### src/rtl/sensor_conditioner.sv
// Block-averages moisture/light ADC codes into hysteretic dryness flags and a debounced light class.
// One cycle from the window-completing strobe to registered outputs and out_valid; no backpressure.
module sensor_conditioner #(
   parameter int DATA_W   = 8,
   parameter int AVG_LOG2 = 2,
   parameter int CONFIRM  = 3,
   parameter int HYST     = 4
) (
   input  logic              clk,
   input  logic              rst_n,
   input  logic              sample_valid,
   input  logic [DATA_W-1:0] m_adc,
   input  logic [DATA_W-1:0] l_adc,
   input  logic [DATA_W-1:0] m_level_1,
   input  logic [DATA_W-1:0] m_level_2,
   input  logic [DATA_W-1:0] l_dark,
   input  logic [DATA_W-1:0] l_bright,
   output logic [DATA_W-1:0] m_avg,
   output logic [DATA_W-1:0] l_avg,
   output logic              m_dry,
   output logic              m_very_dry,
   output logic [1:0]        l_class,
   output logic              out_valid
);

   localparam int ACC_W = DATA_W + AVG_LOG2;
   localparam int CNT_W = $clog2(CONFIRM + 1);

   typedef enum logic [1:0] {
      NIGHT = 2'b00,
      DAWN  = 2'b01,
      DAY   = 2'b10,
      DUSK  = 2'b11
   } light_t;

   logic [AVG_LOG2-1:0] sample_cnt;
   logic [ACC_W-1:0]    m_acc;
   logic [ACC_W-1:0]    l_acc;
   logic [ACC_W-1:0]    m_sum;
   logic [ACC_W-1:0]    l_sum;
   logic [ACC_W-1:0]    m_shift;
   logic [ACC_W-1:0]    l_shift;
   logic [DATA_W-1:0]   m_new;
   logic [DATA_W-1:0]   l_new;
   logic                window_done;

   light_t              light_state;
   light_t              last_target;
   light_t              target;
   logic                target_hit;
   logic [CNT_W-1:0]    confirm_cnt;
   logic [CNT_W-1:0]    confirm_nxt;

   // The completing sample is folded in combinationally so its window lands without an extra cycle.
   assign m_sum       = m_acc + ACC_W'(m_adc);
   assign l_sum       = l_acc + ACC_W'(l_adc);
   assign m_shift     = m_sum >> AVG_LOG2;
   assign l_shift     = l_sum >> AVG_LOG2;
   assign m_new       = m_shift[DATA_W-1:0];
   assign l_new       = l_shift[DATA_W-1:0];
   assign window_done = sample_valid && (sample_cnt == {AVG_LOG2{1'b1}});
   assign l_class     = light_state;

   function automatic logic [DATA_W-1:0] clear_level(input logic [DATA_W-1:0] level);
      logic [DATA_W:0] sum;
      sum = {1'b0, level} + (DATA_W+1)'(HYST);
      return sum[DATA_W] ? {DATA_W{1'b1}} : sum[DATA_W-1:0];
   endfunction

   function automatic logic hyst_flag(input logic              prev,
                                      input logic [DATA_W-1:0] avg,
                                      input logic [DATA_W-1:0] level);
      logic flag;
      flag = prev;
      if (avg < level) begin
         flag = 1'b1;
      end else if (avg >= clear_level(level)) begin
         flag = 1'b0;
      end
      return flag;
   endfunction

   // Exit target for the new light average; brighter target wins when both conditions hold.
   always_comb begin
      target_hit = 1'b0;
      target     = light_state;
      unique case (light_state)
         NIGHT: begin
            if (l_new >= l_dark) begin
               target_hit = 1'b1;
               target     = DAWN;
            end
         end
         DAY: begin
            if (l_new < l_bright) begin
               target_hit = 1'b1;
               target     = DUSK;
            end
         end
         DAWN, DUSK: begin
            if (l_new >= l_bright) begin
               target_hit = 1'b1;
               target     = DAY;
            end else if (l_new < l_dark) begin
               target_hit = 1'b1;
               target     = NIGHT;
            end
         end
         default: begin
            target_hit = 1'b0;
            target     = light_state;
         end
      endcase
   end

   // A switch between DAWN/DUSK exit directions restarts the shared count at this update.
   always_comb begin
      confirm_nxt = '0;
      if (target_hit) begin
         if ((confirm_cnt != '0) && (target != last_target)) begin
            confirm_nxt = CNT_W'(1);
         end else begin
            confirm_nxt = confirm_cnt + CNT_W'(1);
         end
      end
   end

   always_ff @(posedge clk) begin
      if (!rst_n) begin
         sample_cnt  <= '0;
         m_acc       <= '0;
         l_acc       <= '0;
         m_avg       <= '0;
         l_avg       <= '0;
         m_dry       <= 1'b0;
         m_very_dry  <= 1'b0;
         out_valid   <= 1'b0;
         light_state <= NIGHT;
         last_target <= NIGHT;
         confirm_cnt <= '0;
      end else begin
         out_valid <= 1'b0;
         if (sample_valid) begin
            sample_cnt <= sample_cnt + AVG_LOG2'(1);
            if (window_done) begin
               m_acc      <= '0;
               l_acc      <= '0;
               m_avg      <= m_new;
               l_avg      <= l_new;
               m_dry      <= hyst_flag(m_dry, m_new, m_level_1);
               m_very_dry <= hyst_flag(m_very_dry, m_new, m_level_2);
               out_valid  <= 1'b1;
               if (target_hit) begin
                  last_target <= target;
               end
               if (target_hit && (confirm_nxt == CNT_W'(CONFIRM))) begin
                  light_state <= target;
                  confirm_cnt <= '0;
               end else begin
                  confirm_cnt <= confirm_nxt;
               end
            end else begin
               m_acc <= m_sum;
               l_acc <= l_sum;
            end
         end
      end
   end

endmodule
### config.mk
export PLATFORM = asap7
export DESIGN_NAME = sensor_conditioner
export DESIGN_NICKNAME = d
export VERILOG_FILES = /design/src/rtl/sensor_conditioner.sv
export SDC_FILE = /design/constraint.sdc
export NUM_CORES = 1
export LEC_CHECK = 0
export BUFFER_PORTS_ARGS = -buffer_cell BUFx3_ASAP7_75t_R
export CAP_MARGIN = 30
export CORE_UTILIZATION = 58
export CORNER = BC
export CTS_CLUSTER_DIAMETER = 20
export DETAILED_ROUTE_END_ITERATION = 10
export GPL_TIMING_DRIVEN = 0
export PLACE_DENSITY = 0.86
export SYNTH_ARGS = -nofsm -noshare
export SYNTH_HDL_FRONTEND = slang
export SYNTH_SLANG_ARGS = --single-unit
### constraint.sdc
# times in ps, capacitances in fF
create_clock -name clk -period 550 [get_ports clk]
set_clock_uncertainty 15 [all_clocks]
set_input_delay 82.5 -clock clk [delete_from_list [all_inputs] [get_ports clk]]
set_output_delay 82.5 -clock clk [all_outputs]
set_load 5 [all_outputs]
==> results of run 1 <==
[layer usage]
metal | vias up | share of wire [%] | wire length [µm]
M1 | 1725 | - | -
M4 | 55 | 8.9 | 99
M5 | 0 | 4.2 | 47
M7 | - | 0 | 0
M6 | 0 | 0 | 0
M2 | 2336 | 36 | 397
M3 | 237 | 51 | 571
[synth_stat cells, types with 2 or more instances]
cell type   n
AO221x1     3
BUFx2      15
OAI21x1    10
INVx1      72
AO211x2     2
MAJx2      23
OR4x1       6
AND3x1     16
OA21x2     22
AOI21x1     9
XNOR2x2    19
AND2x2     29
NOR2x1     16
AO22x1      7
AO21x1     20
FAx1        6
OR2x2      16
NAND2x1    30
OA31x2      4
OAI22x1    16
OA211x2    19
OR3x1      14
AND4x1      6
AO32x1     10
AO31x2      3
DFFHQNx1   47
OA22x2      2
XOR2x2      5
[path summary, 6_finish.rpt]
path / to / slack [ps] / startpoint
setup / recovery: m_very_dry$_SDFFE_PN0P_ / 115 / m_acc[0]$_SDFFE_PN0P_
hold / removal: l_avg[3]$_SDFFE_PN0P_ / 23 / l_avg[3]$_SDFFE_PN0P_
setup reg to reg: m_very_dry$_SDFFE_PN0P_ / 115 / m_acc[0]$_SDFFE_PN0P_
hold reg to reg: l_avg[3]$_SDFFE_PN0P_ / 23 / l_avg[3]$_SDFFE_PN0P_
[sequential cells by signal, indices dropped and copies added, names as in the netlist]
signal       cells
l_avg            8
out_valid        1
m_dry            1
confirm_cnt      2
m_avg            8
last_target      2
l_acc           10
m_acc           10
m_very_dry       1
sample_cnt       2
l_class          2
[final cells by class]
class                           count  area share (%)
Clock inverter                      1           0.114
Clock buffer                        7            1.12
Timing Repair Buffer               70            9.56
Tap cell                           70            3.19
Sequential cell                    47            21.4
Buffer                             16            1.93
Multi-Input combinational cell    321            57.6
Inverter                           73            5.05
[per-stage QoR]
step           util, %  hold WS (ps)  area [µm²]  total power [W]  std cells
3_3_place_gp      68.9          20.3        63.3         0.000340        597
5_1_grt           69.7          23.7        64.1         0.000421        605
6_report          69.7          22.8        64.1         0.000411        605
3_5_place_dp      68.9          21.3        63.3         0.000342        597
4_1_cts           69.7          22.6        64.1         0.000410        605
2_1_floorplan        -          19.4        55.1         0.000312        457
[power groups by stage]
stage	combinational, W	clock (W)	sequential, W
after floorplan	0.000161	0	0.000151
after global placement	0.000188	0	0.000151
after detailed placement	0.000191	0	0.000151
after CTS	0.000191	0.0000727	0.000146
after global routing	0.000199	0.0000752	0.000147
final	0.000192	0.0000728	0.000146
[worst max-delay path, delay by kind of cell (launching register included)]
family	cells	cell delay, ps
adders and majority gates	9	268
buffers and inverters	2	25
AOI/OAI and AO/OA	3	46
DFF	1	43
and+or+nand+nor	2	28
[cell families after synthesis]
kind of cell,synth area share [%]
AOI/OAI and AO/OA,30.1
buffers and inverters,8.12
adders and majority gates,7.70
DFF,24.9
and+or+nand+nor,22.3
xor gates and xnor gates,6.98
==> results.md, run 1 <==
* Part of the power in combinational logic at 46.6%
* Share of cells above drive strength 1 at 45.6%
* Clock latency on the worst-skew pair at 42 ps
* Sw frac at 35.3%
* Worst Max-Slew Pin Slew at 97.1 ps
* Core Box Area at 91.9 µm²
* Chip Height at 11.7 µm
* Slew Viols, Final at 0
* Top cell type's share of synthesized area at 24.9%
* Hold depth at 1
* Tcrit/Tclk final at 79.0%
* Drt total wl at 1.12 mm
* FF-to-FF path depth at 16
* Cts repair resizes at 0
* Critical path startpoint category: flip-flop
* Min Tclk post-route at 435 ps
* RSZ-0062 raised after global routing: no
* Initial DRC Count at 64
* Req. time, crit path at 570 ps
* Sequential power share at 35.6%
* Post-route antenna net violation count at 0
* First-pass GRT wire length at 1.82 mm
* Postcts setup bufs at 0
* Syn Std Cell Area at 55.1 µm²
* Lkg Pwr at 43.5 nW
* Final count of hold timing violations at 0
* Register area share after synthesis at 24.9%
* Synth area leader: DFFHQNx1
* Number of port buffers at 70
* Root Buffer: BUFx2
* Number of synthesized register bits at 47
* Grt ovf at 0
* Register area at 13.7 µm²
* CTS Sinks at 47
* Multi-input logic area at 36.9 µm²
* Cells along the critical path: INVx1 > NAND2x1 > FAx1 > INVx1 > FAx1 > FAx1 > FAx1 > MAJx2 > OA21x2 > AOI21x1 > MAJx2 > MAJx2 > MAJx2 > MAJx2 > AO32x1 > AND2x2
* Pwr dens at 6410 nW/µm²
* Initial Util at 60.0%
* Worst setup EP type: flip-flop
* Critical path's slowest cell: FAx1
* Relative slew slack at 69.7%
* P_sw at 0.000145 W
* DRC violations left at 0
* Grt M3 use at 21.6%
* Clk network pwr share at 17.7%
* GR peak layer: M3
* Syn nets at 514
* Worst-path clk slew at 32 ps
* Status: finished clean
* Post-synthesis instance total at 457
* Detailed placement HPWL at 925 µm
* Wirelength per Cell at 1.84 µm
* Critical path class: reg2reg
* H-tree depth at 2
* CTS tree: done
* Fillers at 499
* Count of cell types in the netlist at 38
* Ys async rst share at 0%
* CTS Buffer Depth at 2
* GPL Wtd Cong at 0.546
* M2 usage in global routing at 20.7%
* Hold/Removal Path Class: reg2reg
* DR vias at 4353
* DR pass1 iterations at 4
* Layout Nets at 591
* Area contributors post-synth: DFFHQNx1, INVx1, XNOR2x2, MAJx2, NAND2x1
* Worst Setup Slack, final at 115 ps
* Chip width at 11.7 µm
* M4 GRT Util at 2.54%
* Pre-CTS setup slack at 69.7 ps
* Area Growth Syn to Fin at 16.2%
* Cts bufs inserted at 5
* Max Cap Viol at 0
* Row count at 35
* Post-DR vias/cell at 7.20
* Commonest non-fill, non-tap cells in the layout: INVx1, BUFx3, DFFHQNx1, NAND2x1, AND2x2
* Final setup TNS at 0 ps
* Most used cell, CP: MAJx2
* Largest net degree at the start of global routing at 15
* Ys Warns at 1
* GRT Overall Usage at 9.86%
* Avg Synthesized Cell Area at 0.121 µm²
* Max incr delay on CP at 87 ps
* Internal power at 0.000266 W
* Crit path DAT at 454 ps
* Fmax achieved at 2300 MHz
* Most common cell after layout, fill and taps aside: INVx1
* Main synth FF type: DFFHQNx1
* # diodes at 0
* Number of global-route vias before repair at 4270
* Final setup fails at 0
* Ports at 72
* Hold Buf Count CTS at 0
* Die footprint at 138 µm²
* Maximum vdd ir drop at 0.00216 V
* Max FO, Critical Path at 6
(Power assumes the default switching activity.)
==> run 2: changes to the inputs <==
--- a/config.mk
+++ b/config.mk
@@ -7,12 +7,12 @@
 export LEC_CHECK = 0
 export BUFFER_PORTS_ARGS = -buffer_cell BUFx3_ASAP7_75t_R
 export CAP_MARGIN = 30
-export CORE_UTILIZATION = 58
+export CORE_UTILIZATION = 52
 export CORNER = BC
 export CTS_CLUSTER_DIAMETER = 20
 export DETAILED_ROUTE_END_ITERATION = 10
 export GPL_TIMING_DRIVEN = 0
-export PLACE_DENSITY = 0.86
+export PLACE_DENSITY = 0.82
 export SYNTH_ARGS = -nofsm -noshare
 export SYNTH_HDL_FRONTEND = slang
 export SYNTH_SLANG_ARGS = --single-unit
==> constraint.sdc (replaced) <==
# times in ps, capacitances in fF
create_clock -name clk -period 370 [get_ports clk]
set_clock_uncertainty 15 [all_clocks]
set_input_delay 55.5 -clock clk [delete_from_list [all_inputs] [get_ports clk]]
set_output_delay 55.5 -clock clk [all_outputs]
set_load 5 [all_outputs]
==> results.md, run 2 (synthesis gave the netlist of run 1 again) <==
* Status: finished, violations left
* Failing checks: negative setup slack
* GR peak layer: M2
* Worst Setup Slack, final at -38.3 ps (-154 ps)
* Root Buffer: BUFx2
* DR vias at 4560 (+4.8%)
* Die footprint at 151 µm² (+9.5%)
* Area Growth Syn to Fin at 23.4%
* Initial Util at 53.8% (-6.2 points)
* Crit path DAT at 428 ps (-27 ps)
* GRT Overall Usage at 9.41% (-0.45 points)
* P_sw at 0.000229 W (+58%)
* RSZ-0062 raised after global routing: yes
* Hold/Removal Path Class: reg2reg
* M4 GRT Util at 2.37% (-0.18 points)
* Part of the power in combinational logic at 50.6% (+4.0 points)
* CTS tree: done
* Worst Max-Slew Pin Slew at 93.2 ps (-3.88 ps)
* Critical path startpoint category: flip-flop
* Wirelength per Cell at 1.82 µm (-1.3%)
* RR Endpoint: m_dry$_SDFFE_PN0P_
* Maximum vdd ir drop at 0.00311 V (+44%)
* Commonest non-fill, non-tap cells in the layout: BUFx3, INVx1, DFFHQNx1, NAND2x1, AND2x2
* Row count at 37 (+5.7%)
* Initial DRC Count at 74 (+16%)
* DRC violations left at 0 (unchanged)
* Pre-CTS setup slack at -77.3 ps (-147 ps)
* Layout Nets at 625 (+5.8%)
* Final setup fails at 8 (+8)
* Tcrit/Tclk final at 110% (+31 points)
* Chip Height at 12.3 µm (+4.7%)
* M2 usage in global routing at 20.4% (-0.28 points)
* DP Area at 63.8 µm² (+0.81%)
* Relative slew slack at 70.9% (+1.2 points)
* Final count of hold timing violations at 0 (unchanged)
* Largest net degree at the start of global routing at 15 (unchanged)
* Internal power at 0.000431 W (+62%)
* Ports at 72 (unchanged)
* First-pass GRT wire length at 1.89 mm (+3.9%)
* Number of port buffers at 70 (unchanged)
* Worst-path clk slew at 32 ps (about the same)
* Post-DR vias/cell at 7.09 (-1.4%)
* Chip width at 12.3 µm (+4.7%)
* Pwr dens at 9700 nW/µm² (+51%)
* FF-to-FF path depth at 19 (+3)
* Detailed placement HPWL at 914 µm (-1.2%)
* Setup crit end: m_dry$_SDFFE_PN0P_
* Crit path from: m_acc[0]$_SDFFE_PN0P_
* Fmax achieved at 2450 MHz (+6.4%)
* Core Box Area at 102 µm² (+12%)
* CTS Sinks at 47 (unchanged)
* Share of cells above drive strength 1 at 50.8% (+5.2 points)
* Max FO, Critical Path at 2 (-4)
* Grt M3 use at 19.6% (-2.1 points)
* # diodes at 0 (unchanged)
* Final setup TNS at -189 ps (-189 ps)
* H-tree depth at 2 (unchanged)
* Drt total wl at 1.17 mm (+4.9%)
* Sequential power share at 33.0% (-2.6 points)
* Grt ovf at 0 (unchanged)
* Lkg Pwr at 48.0 nW (+10%)
* Number of global-route vias before repair at 4334 (+1.5%)
* Clock latency on the worst-skew pair at 42 ps (about the same)
* DR pass1 iterations at 4 (unchanged)
* Post-route antenna net violation count at 0 (unchanged)
* Crit Reg-Reg Startpoint: m_acc[0]$_SDFFE_PN0P_
* Sw frac at 34.6% (-0.68 points)
* Worst setup EP type: flip-flop
* Most common cell after layout, fill and taps aside: BUFx3
* Slew Viols, Final at 0 (unchanged)
* Clk network pwr share at 16.4% (-1.3 points)
* Critical path class: reg2reg
* CTS Buffer Depth at 2 (unchanged)
* Cts bufs inserted at 5 (unchanged)
* Min Tclk post-route at 408 ps (-26.2 ps)
* Hold Buf Count CTS at 0 (unchanged)
* Max Cap Viol at 0 (unchanged)
* R2r setup slk at -38 ps (-154 ps)
* Top Registers: l_acc x10, m_acc x10
* Req. time, crit path at 389 ps (-181 ps)
* Cell area after layout at 68.0 µm² (+6.2%)
* Util after Layout at 66.4% (-3.4 points)
* GPL Wtd Cong at 0.544 (-0.33%)
-- run 2: cell types whose count changed in the layout (fill, tap and decap cells not counted), moves of 3 or more --
cell     delta
BUFx3      +29
BUFx6f      +5
INVx1       -3
INVx2       +3
NAND2x1     -3
NAND2x2     +3
NOR2x1      -3
NOR2x2      +3
-- run 2: worst min path at each step --
stage	slack (ps)	to	startpoint	cells past startpoint
after floorplan	19	l_avg[6]$_SDFFE_PN0P_	l_avg[6]$_SDFFE_PN0P_	1
after global placement	20	l_avg[3]$_SDFFE_PN0P_	l_avg[3]$_SDFFE_PN0P_	1
after detailed placement	21	l_avg[3]$_SDFFE_PN0P_	l_avg[3]$_SDFFE_PN0P_	1
after CTS	22	l_avg[3]$_SDFFE_PN0P_	l_avg[3]$_SDFFE_PN0P_	1
after global routing	23	l_acc[0]$_SDFFE_PN0P_	l_adc[0]	3
final	22	l_avg[3]$_SDFFE_PN0P_	l_avg[3]$_SDFFE_PN0P_	1
-- run 2: per-layer routing --
| layer | part of all wire, % | vias up | wire length, µm |
|---|---|---|---|
| M1 | - | 1793 | - |
| M3 | 50 | 263 | 585 |
| M2 | 36 | 2439 | 426 |
| M7 | 0 | - | 0 |
| M4 | 8.5 | 65 | 99 |
| M5 | 5.1 | 0 | 60 |
| M6 | 0 | 0 | 0 |
-- run 2: per-stage QoR --
stage               hold WS (ps)  power [W]  std cells
detailed placement          20.5   0.000511        601
global placement            20.4   0.000507        601
finish                      22.1   0.000660        643
floorplan                   19.4   0.000465        457
CTS                         21.9   0.000647        634
global route                22.8   0.000678        643
-- run 2: worst max-delay path, stage by stage (launching register included) --
cell	delay (ps)
DFFHQNx1	45
INVx2	11
NAND2x2	7
FAx1	15
INVx1	13
FAx1	29
FAx1	27
FAx1	25
XNOR2x2	30
XNOR2x2	23
NOR2x1	10
OA21x2	20
MAJx2	19
AO22x2	18
AO21x1	17
AOI21x1	10
OA22x2	18
AO221x1	16
AO22x1	16
AND2x2	14
-- run 2: layout make-up --
| cell class | instances | area, µm² |
|---|---|---|
| Clock buffer | 7 | 0.714 |
| Tap cell | 74 | 2.16 |
| Fill cell | 526 | 34.5 |
| Clock inverter | 1 | 0.0729 |
| Timing Repair Buffer | 104 | 9.36 |
| Buffer | 16 | 1.31 |
| Inverter | 73 | 3.28 |
| Sequential cell | 47 | 13.7 |
| Multi-Input combinational cell | 321 | 37.4 |
-- run 2: power groups by stage --
stage | Clock, W | Combinational, W | Sequential, W
3_3_place_gp | 0 | 0.000282 | 0.000225
6_report | 0.000108 | 0.000334 | 0.000218
4_1_cts | 0.000108 | 0.000321 | 0.000218
5_1_grt | 0.000113 | 0.000346 | 0.000219
2_1_floorplan | 0 | 0.000241 | 0.000224
3_5_place_dp | 0 | 0.000286 | 0.000225
-- run 2: repair_timing --
item / in CTS / in global routing
resized for setup: 5 / 4
setup buffers: 24 / 9
cloned: 1 / 0
endpoints found under the setup margin: 8 / 8
pin swaps: 30 / 25
==> run 3: changes to the inputs <==
--- a/config.mk
+++ b/config.mk
@@ -7,12 +7,13 @@
 export LEC_CHECK = 0
 export BUFFER_PORTS_ARGS = -buffer_cell BUFx3_ASAP7_75t_R
 export CAP_MARGIN = 30
-export CORE_UTILIZATION = 52
+export CORE_UTILIZATION = 40
 export CORNER = BC
 export CTS_CLUSTER_DIAMETER = 20
 export DETAILED_ROUTE_END_ITERATION = 10
 export GPL_TIMING_DRIVEN = 0
-export PLACE_DENSITY = 0.82
+export PLACE_DENSITY = 0.67
+export RECOVER_POWER = 100
 export SYNTH_ARGS = -nofsm -noshare
 export SYNTH_HDL_FRONTEND = slang
 export SYNTH_SLANG_ARGS = --single-unit
==> results.md, run 3 (synthesis gave the netlist of run 1 again) <==
* Status: finished, violations left
* Failing checks: negative setup slack
* Clk network pwr share at 20.5% (+4.1 points)
* Worst-path clk slew at 21 ps (-11 ps)
* Final count of hold timing violations at 0 (unchanged)
* Number of global-route vias before repair at 4222 (-2.6%)
* Sequential power share at 32.1% (-0.9 points)
* Cells along the critical path: INVx2 > NAND2x2 > FAx1 > INVx1 > FAx1 > FAx1 > FAx1 > XNOR2x2 > XNOR2x2 > NOR2x1 > OA21x2 > MAJx2 > AO22x2 > AO21x1 > AOI21x1 > OA22x2 > AO221x1 > AO22x1 > AND2x2
* Share of cells above drive strength 1 at 49.7% (-1.1 points)
* Post-route antenna net violation count at 0 (unchanged)
* GRT Overall Usage at 7.54% (-1.9 points)
* Area Growth Syn to Fin at 22.6%
* Core Box Area at 135 µm² (+32%)
* Max incr delay on CP at 43 ps (-2 ps)
* Critical path's slowest cell: DFFHQNx1
* Lkg Pwr at 46.6 nW (-3.1%)
* Row count at 43 (+16%)
* Crit path DAT at 432 ps (+5 ps)
* Highest metal used: M5
* Final Power at 0.000678 W (+2.7%)
* DR vias at 4469 (-2.0%)
* Worst Setup Slack, final at -40.3 ps (-1.97 ps)
* Crit Reg-Reg Startpoint: m_acc[0]$_SDFFE_PN0P_
* P_sw at 0.000229 W (+0.23%)
* Max Cap Viol at 0 (unchanged)
* H-tree depth at 2 (unchanged)
* Slew Viols, Final at 0 (unchanged)
* Root Buffer: BUFx4
* FF-to-FF path depth at 19 (unchanged)
* R2r setup slk at -40 ps (-2 ps)
* M4 WL at 88 µm (-11%)
* Hold Buf Count CTS at 0 (unchanged)
* Fin cells at 651 (+1.2%)
* Critical path startpoint category: flip-flop
* Most common cell after layout, fill and taps aside: INVx1
* Layout Nets at 621 (-0.64%)
* DP Cell Count at 613 (+2.0%)
* M2 WL at 456 µm (+7.0%)
* Ports at 72 (unchanged)
* RSZ-0062 raised after global routing: yes
* Initial Util at 40.7% (-13 points)
* Worst setup EP type: flip-flop
* Fmax achieved at 2440 MHz (-0.48%)
* Worst Max-Slew Pin Slew at 91.1 ps (-2.03 ps)
* Top Registers: l_acc x10, m_acc x10
* Max FO, Critical Path at 2 (unchanged)
* Cts bufs inserted at 5 (unchanged)
* First-pass GRT wire length at 1.90 mm (+0.74%)
* Worst hold endpoint: l_acc[0]$_SDFFE_PN0P_
* Crit path from: m_acc[0]$_SDFFE_PN0P_
* Sw frac at 33.8% (-0.82 points)
* Util after Layout at 49.9% (-16 points)
* # diodes at 0 (unchanged)
* Largest net degree at the start of global routing at 16 (+1)
* Register area at 13.7 µm² (unchanged)
* Most used cell, CP: FAx1
* Detailed placement HPWL at 926 µm (+1.3%)
* RR Endpoint: m_dry$_SDFFE_PN0P_
* Maximum vdd ir drop at 0.00260 V (-17%)
* DRC violations left at 0 (unchanged)
* Pwr dens at 10000 nW/µm² (+3.3%)
* Clock latency on the worst-skew pair at 44 ps (+2 ps)
* Multi-input logic area at 37.2 µm² (-0.51%)
* GPL Wtd Cong at 0.531 (-2.4%)
* DP Area at 64.1 µm² (+0.55%)
* Tcrit/Tclk final at 111% (+0.53 points)
* Critical path class: reg2reg
* CTS Sinks at 47 (unchanged)
* Cell area after layout at 67.6 µm² (-0.64%)
* Relative slew slack at 71.5% (+0.63 points)
* Final setup fails at 8 (unchanged)
* Fillers at 715 (+36%)
* Post-DR vias/cell at 6.86 (-3.2%)
* Grt ovf at 0 (unchanged)
* Hold/Removal Path Class: in2reg
* Min Tclk post-route at 410 ps (+1.97 ps)
* Part of the power in combinational logic at 47.4% (-3.2 points)
* Wirelength per Cell at 1.81 µm (-0.55%)
* Hold depth at 3 (+2)
* Initial DRC Count at 65 (-12%)
* Drt total wl at 1.18 mm (+0.68%)
* Internal power at 0.000449 W (+4.0%)
* Req. time, crit path at 392 ps (+3 ps)
* Die footprint at 189 µm² (+25%)
* DR WL M3 at 585 µm (unchanged)
* CTS tree: done
* Commonest non-fill, non-tap cells in the layout: INVx1, BUFx3, DFFHQNx1, BUFx2, NAND2x1
* Chip width at 13.7 µm (+12%)
* DR pass1 iterations at 3 (-1)
* Hold_sp: l_adc[0]
* Chip Height at 13.7 µm (+12%)
* CTS Buffer Depth at 2 (unchanged)
* Number of port buffers at 70 (unchanged)
-- run 3: cell count changes in the layout (fill, tap and decap cells not counted), sizes merged --
cell,change
INV,+1
BUF,-5
-- run 3: power by group through the flow --
| stage | Combinational (W) | Sequential, W | Clock [W] |
|---|---|---|---|
| after global routing | 0.000334 | 0.000218 | 0.000145 |
| after CTS | 0.000318 | 0.000218 | 0.000139 |
| after detailed placement | 0.000286 | 0.000225 | 0 |
| after floorplan | 0.000241 | 0.000224 | 0 |
| after global placement | 0.000284 | 0.000225 | 0 |
| final | 0.000321 | 0.000218 | 0.000139 |
-- run 3: cell type report --
class                           count  share of cell area (%)
Timing Repair Buffer              101                    12.7
Clock buffer                        6                    1.40
Buffer                             15                    1.73
Inverter                           73                    4.85
Clock inverter                      2                   0.216
Tap cell                           86                    3.71
Sequential cell                    47                    20.3
Multi-Input combinational cell    321                    55.1
-- run 3: what timing repair did --
item | in CTS | in global routing
setup buffers | 22 | 9
pin swaps | 32 | 21
hold endpoints to repair | 0 | 0
resized for setup | 9 | 1
setup endpoints to repair | 8 | 8
-- run 3: worst max-delay path, delay by kind of cell, from the launching register on --
family                     cells  cell delay, ps
AOI/OAI and AO/OA              7             117
xor gates and xnor gates       2              53
buffers and inverters          2              24
and+or+nand+nor                3              31
adders and majority gates      5             118
DFF                            1              43
-- run 3: how the worst max path moves through the flow --
stage,endpoint,slack (ps),depth (start not counted)
floorplan,m_very_dry$_SDFFE_PN0P_,-43,16
global placement,m_very_dry$_SDFFE_PN0P_,-81,16
detailed placement,m_very_dry$_SDFFE_PN0P_,-84,16
CTS,m_dry$_SDFFE_PN0P_,-44,19
global route,m_dry$_SDFFE_PN0P_,-52,19
finish,m_dry$_SDFFE_PN0P_,-40,19
-- run 3: through the flow --
stage | TNS, ps | setup slack (ps) | hold slack, ps
2_1_floorplan | -163 | -43.4 | 19.4
3_3_place_gp | -408 | -80.7 | 20.3
3_5_place_dp | -444 | -83.9 | 20.6
4_1_cts | -164 | -43.7 | 20.0
5_1_grt | -347 | -52.0 | 19.8
6_report | -242 | -40.3 | 20.5
-- run 3: metal layers --
| layer | track usage [%] | vias to the layer above |
|---|---|---|
| M4 | 2.46 | 47 |
| M7 | 0 | - |
| M2 | 16.5 | 2422 |
| M3 | 15.2 | 215 |
| M6 | 0 | 0 |
| M5 | 2.50 | 0 |
| M1 | - | 1785 |
